### config.mk
export PLATFORM = ihp-sg13g2
export DESIGN_NAME = control_unit
export DESIGN_NICKNAME = d
export VERILOG_FILES = /design/src/rtl/src_ctrl_pkg.sv /design/src/rtl/control_unit.sv
export SDC_FILE = /design/constraint.sdc
export NUM_CORES = 1
export LEC_CHECK = 0
export BUFFER_PORTS_ARGS = -buffer_cell sg13g2_buf_2
export CORE_AREA = 20 20 83 86
export DETAILED_ROUTE_END_ITERATION = 6
export DIE_AREA = 0 0 103 106
export GPL_ROUTABILITY_DRIVEN = 0
export HOLD_SLACK_MARGIN = 0.03
export PLACE_DENSITY = 0.75
export RECOVER_POWER = 50
export REMOVE_ABC_BUFFERS = 1
export SETUP_SLACK_MARGIN = 0.02
export SLEW_MARGIN = 20
export SYNTH_ARGS = -nofsm -noshare
export SYNTH_HDL_FRONTEND = slang
export SYNTH_SLANG_ARGS = --single-unit
### constraint.sdc
create_clock -name clk -period 1.5 [get_ports clk]
set_clock_uncertainty 0.1 [all_clocks]
set_input_delay 0.15 -clock clk [delete_from_list [all_inputs] [get_ports clk]]
set_output_delay 0.15 -clock clk [all_outputs]
set_load 0.02 [all_outputs]
### src/rtl/src_ctrl_pkg.sv
// ============================================================================
// Module  : src_ctrl_pkg
// Brief   : Shared state encoding, opcodes and ALU codes for control_unit.
// Rev     : 1.0 - initial release
// ============================================================================
`default_nettype none

package src_ctrl_pkg;

  typedef enum logic [3:0] {
    ST_RST  = 4'd0,
    ST_T0   = 4'd1,
    ST_T1   = 4'd2,
    ST_T2   = 4'd3,
    ST_T3   = 4'd4,
    ST_T4   = 4'd5,
    ST_T5   = 4'd6,
    ST_T6   = 4'd7,
    ST_T7   = 4'd8,
    ST_HALT = 4'd9
  } state_t;

  localparam logic [4:0] OP_LD   = 5'b00000;
  localparam logic [4:0] OP_LDI  = 5'b00001;
  localparam logic [4:0] OP_ST   = 5'b00010;
  localparam logic [4:0] OP_ADD  = 5'b00011;
  localparam logic [4:0] OP_SUB  = 5'b00100;
  localparam logic [4:0] OP_AND  = 5'b00101;
  localparam logic [4:0] OP_OR   = 5'b00110;
  localparam logic [4:0] OP_ADDI = 5'b01100;
  localparam logic [4:0] OP_BR   = 5'b10011;
  localparam logic [4:0] OP_NOP  = 5'b11010;
  localparam logic [4:0] OP_HALT = 5'b11011;

  localparam logic [4:0] ALU_ADD   = 5'b00011;
  localparam logic [4:0] ALU_INCPC = 5'b11100;

  // Register-register ALU ops pass their opcode straight to the ALU.
  function automatic logic is_alu_op(input logic [4:0] op);
    return (op == OP_ADD) || (op == OP_SUB) || (op == OP_AND) || (op == OP_OR);
  endfunction

endpackage

`default_nettype wire

### src/rtl/control_unit.sv
// ============================================================================
// Module  : control_unit
// Brief   : Multi-cycle CPU control FSM: fetch (T0-T2), decode/execute (T3-T7).
// Rev     : 1.0 - initial release
// ============================================================================
`default_nettype none

module control_unit
  import src_ctrl_pkg::*;
(
  input  logic        clk,
  input  logic        clr,
  input  logic [31:0] ir,
  input  logic        con_ff,
  input  logic        mem_rdy,
  output logic        Pout,
  output logic        MDROut,
  output logic        ZLOout,
  output logic        Cout,
  output logic        Rout,
  output logic        BAout,
  output logic        Pen,
  output logic        MARen,
  output logic        MDRen,
  output logic        IRen,
  output logic        Yen,
  output logic        Zen,
  output logic        Rin,
  output logic        ConIn,
  output logic        Gra,
  output logic        Grb,
  output logic        Grc,
  output logic        Read,
  output logic        Write,
  output logic [4:0]  alu_control,
  output logic        run,
  output logic        illegal
);

  state_t     r_state;
  state_t     w_next;
  logic [4:0] w_op;
  logic       w_unused_ir;

  assign w_op        = ir[31:27];
  assign w_unused_ir = ^ir[26:0];

  always_ff @(posedge clk) begin
    if (clr) r_state <= ST_RST;
    else     r_state <= w_next;
  end

  always_comb begin
    Pout = 1'b0; MDROut = 1'b0; ZLOout = 1'b0; Cout = 1'b0; Rout = 1'b0; BAout = 1'b0;
    Pen = 1'b0; MARen = 1'b0; MDRen = 1'b0; IRen = 1'b0; Yen = 1'b0; Zen = 1'b0;
    Rin = 1'b0; ConIn = 1'b0; Gra = 1'b0; Grb = 1'b0; Grc = 1'b0;
    Read = 1'b0; Write = 1'b0; alu_control = 5'b00000; illegal = 1'b0;
    run    = (r_state != ST_HALT);
    w_next = ST_RST;

    case (r_state)
      ST_RST: w_next = ST_T0;

      ST_T0: begin
        Pout = 1'b1; MARen = 1'b1; Zen = 1'b1; alu_control = ALU_INCPC;
        w_next = ST_T1;
      end

      // Memory states hold here until the access completes.
      ST_T1: begin
        ZLOout = 1'b1; Pen = 1'b1; Read = 1'b1; MDRen = 1'b1;
        w_next = mem_rdy ? ST_T2 : ST_T1;
      end

      ST_T2: begin
        MDROut = 1'b1; IRen = 1'b1;
        w_next = ST_T3;
      end

      ST_T3: begin
        w_next = ST_T4;
        if (w_op == OP_LD || w_op == OP_LDI || w_op == OP_ST) begin
          Grb = 1'b1; BAout = 1'b1; Yen = 1'b1;
        end else if (is_alu_op(w_op) || w_op == OP_ADDI) begin
          Grb = 1'b1; Rout = 1'b1; Yen = 1'b1;
        end else if (w_op == OP_BR) begin
          Gra = 1'b1; Rout = 1'b1; ConIn = 1'b1;
        end else if (w_op == OP_HALT) begin
          w_next = ST_HALT;
        end else begin
          illegal = (w_op != OP_NOP);
          w_next  = ST_T0;
        end
      end

      ST_T4: begin
        w_next = ST_T5;
        if (w_op == OP_LD || w_op == OP_LDI || w_op == OP_ST || w_op == OP_ADDI) begin
          Cout = 1'b1; Zen = 1'b1; alu_control = ALU_ADD;
        end else if (is_alu_op(w_op)) begin
          Grc = 1'b1; Rout = 1'b1; Zen = 1'b1; alu_control = w_op;
        end else if (w_op == OP_BR) begin
          Pout = 1'b1; Yen = 1'b1;
        end else begin
          w_next = ST_T0;
        end
      end

      ST_T5: begin
        w_next = ST_T0;
        if (w_op == OP_LD || w_op == OP_ST) begin
          ZLOout = 1'b1; MARen = 1'b1;
          w_next = ST_T6;
        end else if (w_op == OP_LDI || w_op == OP_ADDI || is_alu_op(w_op)) begin
          ZLOout = 1'b1; Gra = 1'b1; Rin = 1'b1;
        end else if (w_op == OP_BR) begin
          Cout = 1'b1; Zen = 1'b1; alu_control = ALU_ADD;
          w_next = ST_T6;
        end
      end

      ST_T6: begin
        w_next = ST_T0;
        if (w_op == OP_LD) begin
          Read = 1'b1; MDRen = 1'b1;
          w_next = mem_rdy ? ST_T7 : ST_T6;
        end else if (w_op == OP_ST) begin
          Gra = 1'b1; Rout = 1'b1; MDRen = 1'b1;
          w_next = ST_T7;
        end else if (w_op == OP_BR) begin
          ZLOout = con_ff; Pen = con_ff;
        end
      end

      ST_T7: begin
        w_next = ST_T0;
        if (w_op == OP_LD) begin
          MDROut = 1'b1; Gra = 1'b1; Rin = 1'b1;
        end else if (w_op == OP_ST) begin
          Write  = 1'b1;
          w_next = mem_rdy ? ST_T0 : ST_T7;
        end
      end

      ST_HALT: w_next = ST_HALT;

      default: w_next = ST_RST;
    endcase
  end

endmodule

`default_nettype wire
==> results.md <==
Finish:
- The number of nets in the layout is between 200 and 250.
- The number of antenna diodes in the final layout is 0.
- Leaving out fill and tap cells, the most frequent cell in the layout is buf_2.
- The share of the core filled with cells in the final layout is 50.29%.
- The register with the most flip-flops in the layout has 4 of them.
- The growth of design area from synthesis to finish is 14.69%.
- The largest registers in the layout are r_state x4.
- In the layout the commonest cells are buf_2, nor2_1, buf_1, o21ai_1.
- The register with the most flip-flops is r_state.
- Of the cells placed in the final design, the portion with a size suffix greater than 1 is 23.20%.

Die:
- The starting density of the core is 43.85%.
- 62 I/O pins were placed.
- The die is 106 µm tall.
- The cell row count is 16.
- From left edge to right edge, the die measures 103 µm.
- The number of well taps is 0.
- The placeable core area is between 3000 and 4000 µm².
- The total die area is 10,920 µm².

Detailed routing:
- The average via count per standard cell is around 6.0.
- Summing over every cut layer, the via total after detailed routing is 1,156.
- After detailed routing, the total wire length is 4207 µm.
- Once detail routing completed, the nets flagged for antenna violations numbered 0.
- The first TritonRoute pass finished after 4 iterations.
- The initial DRC count is 121.
- For this run, design rule violations remaining after detail routing come to 0.
- The wire length per cell after detailed routing is 21.69 µm.

Timing:
- The achievable clock frequency is 0.7079 GHz.
- The number of failing setup endpoints in the final timing report is 0.
- The worst setup margin is 0.08743 ns.
- At the pin with the least slew margin, the transition time is roughly 0.23 ns.
- The final hold slack is 0.1606 ns.
- The total count of max-transition violations in the final report was 0.
- Measured against its own limit, the worst slew margin works out to 90.75%.
- The number of max-fanout violations in the final report is 0.
- The number of endpoints with negative hold slack in the final report came to 0.
- Subtracting the final worst setup slack from the clock period gives 1.413 ns.
- The final clock period utilization by the worst path is 94.17%.

Critical path:
- STA classifies the critical path startpoint as a flip-flop.
- Across all register-to-register paths, the minimum setup slack is 0.26 ns.
- For this design, the slowest cell found on the critical path is dfrbpq_1.
- Broken down by cell family, the worst path's largest delay share belongs to simple AND/OR/NAND/NOR gates.
- In this design, the stage delay of the slowest critical-path cell is 0.22 ns.
- The required time at the worst-slack endpoint is about 1.3 ns.
- The category of the most critical setup path is reg2out.
- The buffering stage count on the worst path with inverters included is 2.
- The signal on the critical path passes through buf_2 > nor2b_2 > nand2_2 > nor4_2 > a21o_1 > buf_2.
- The worst register-to-register path begins at r_state[2]$_SDFF_PP0_.
- The cell type with the highest occurrence count on the critical path is buf_2.
- Of all nets on the critical path, the largest fanout is 8.
- The kind of end point of the critical path is an output pin.
- The cell depth of the worst flop-to-flop path is 7.
- Data on the critical path arrives at its endpoint at 1.16 ns.
- The critical register-to-register path endpoint is r_state[3]$_SDFF_PP0_.

Synthesis:
- Counting every instance in the synthesized netlist gives around 150.
- The mapped netlist covers 1655 µm².
- Synthesis inferred 4 register bits.
- The commonest register cell after synthesis is dfrbpq_1.
- The portion of the post-synthesis area used by sequential elements is 11.84%.
- The number of distinct library cell variants in the gate-level netlist after synthesis is 33.
- After synthesis, the mean cell area works out to roughly 11 µm².
- The number of warnings printed during yosys synthesis is 1.

Power:
- In this run the power density over the cells is roughly 260 nW/µm².
- The leakage power is 121.5 nW.
- The maximum VDD drop is about 2100 µV.

Clock network:
- The CTS sink count is 4.
- The clock root buffer master is buf_2.
- The later pin in the worst-skew pair is clocked with a latency of approximately 0.13 ns.
- The CTS tree is done.
- Once the clock tree was built, the resizer swapped 0 gates to a different size.
- The clock passes through at most 2 buffers.
- Buffers inserted during clock tree synthesis total 3.
- The total number of H-tree levels is 1.
- The CTS clock-pin slew for the worst setup and hold paths is 0.03 ns.

Worst hold path:
- The path class of the tightest hold or removal check is in2reg.
- The worst hold path was traced through 3 stages.
- The worst min-delay path endpoint is r_state[2]$_SDFF_PP0_.
- The hold path startpoint is clr.

GRT:
- The initial antenna violation count came to 0.
- The via count of the first global-routing pass is 1,120.
- The overall overflow remaining after global route is 0.
- The global-route wire length before repair is 6674 µm.
- The overall global routing resource usage is ~5.3%.
- The largest net degree at the start of global routing is 9.

Place:
- At the placement stage, the worst setup path has a slack of roughly 0.24 ns.
- Input and output buffers added on the ports amount to 34.
- The detailed-placement wirelength estimate is 3509 µm.

Run status:
- The run finished with clean final reports.

Job:
- The total of max-cap violations is 0.
cells in the mapped netlist, types with 2 or more instances:
cell | instances | area (µm²)
nand2_2 | 2 | 21.77
nand2b_1 | 4 | 36.29
or3_1 | 2 | 25.40
inv_1 | 7 | 38.10
nand3_1 | 3 | 27.22
buf_1 | 2 | 14.52
buf_8 | 6 | 141.5
and3_1 | 2 | 25.40
nor3_1 | 7 | 63.50
or2_1 | 7 | 63.50
dfrbpq_1 | 4 | 196.0
nor2_1 | 22 | 159.7
nand4_1 | 2 | 21.77
nor4_1 | 2 | 21.77
o21ai_1 | 16 | 145.2
a22oi_1 | 2 | 21.70
a21o_1 | 4 | 50.80
and2_1 | 5 | 45.36
nor2b_1 | 6 | 54.43
nand2_1 | 14 | 101.6
nor2b_2 | 2 | 25.40
a21oi_1 | 14 | 127.0
or2_2 | 3 | 32.66
nor4_2 | 2 | 43.55
worst max path at each step:
stage / start / endpoint / depth (start not counted)
6_report: r_state[1]$_SDFF_PP0_ / alu_control[2] / 6
5_1_grt: r_state[1]$_SDFF_PP0_ / Rout / 6
4_1_cts: r_state[2]$_SDFF_PP0_ / alu_control[2] / 5
3_5_place_dp: ir[27] / Rout / 7
3_3_place_gp: ir[30] / Rout / 7
2_1_floorplan: r_state[0]$_SDFF_PP0_ / alu_control[2] / 4
power breakdown:
group	total [W]	internal, W	switching [W]
logic	0.000257	0.0000981	0.000159
registers	0.000172	0.000160	0.0000118
clock network	0.0000630	0.0000389	0.0000240
per-stage QoR:
step / cell area, µm² / power [W] / instances / TNS, ns
finish: 1898 / 0.0004921 / 194 / 0
global route: 1898 / 0.0005269 / 194 / -0.002842
CTS: 1885 / 0.0004958 / 191 / 0
detailed placement: 1858 / 0.0004310 / 188 / 0
global placement: 1858 / 0.0004221 / 188 / 0
floorplan: 1461 / 0.0003251 / 142 / 0
worst reg2reg max path, delay by kind of cell (launching register included):
| family | cells | stage delay (ns) |
|---|---|---|
| and+or+nand+nor | 4 | 0.43 |
| DFF | 1 | 0.24 |
| buffers and inverters | 2 | 0.21 |
| AOI/OAI and AO/OA | 1 | 0.12 |
logic make-up after synthesis:
group	after synthesis	synth area share, %
and+or+nand+nor	88	48.91
AOI/OAI and AO/OA	37	21.71
buffers and inverters	17	15.35
DFF	4	11.84
xor gates and xnor gates	2	1.754
other	1	0.4386
layout make-up:
type                            count  area, µm²
Sequential cell                     4      196.0
Multi-Input combinational cell    127       1194
Timing Repair Buffer               49      413.7
Inverter                            7      38.10
Fill cell                         253       1876
Clock buffer                        3      27.22
Tie cell                            4      29.03
metal layers:
layer,global-route usage [%],vias up,wire [µm]
Metal3,7.538,34,1760
Metal2,14.90,530,2348
Metal4,0,0,99
Metal5,0,-,0
Metal1,-,592,-
what timing repair did:
action                     4_1_cts  5_1_grt
hold buffers                     0        0
setup buffers                    0        3
setup endpoints to repair        0        3
(Power assumes the default switching activity.)
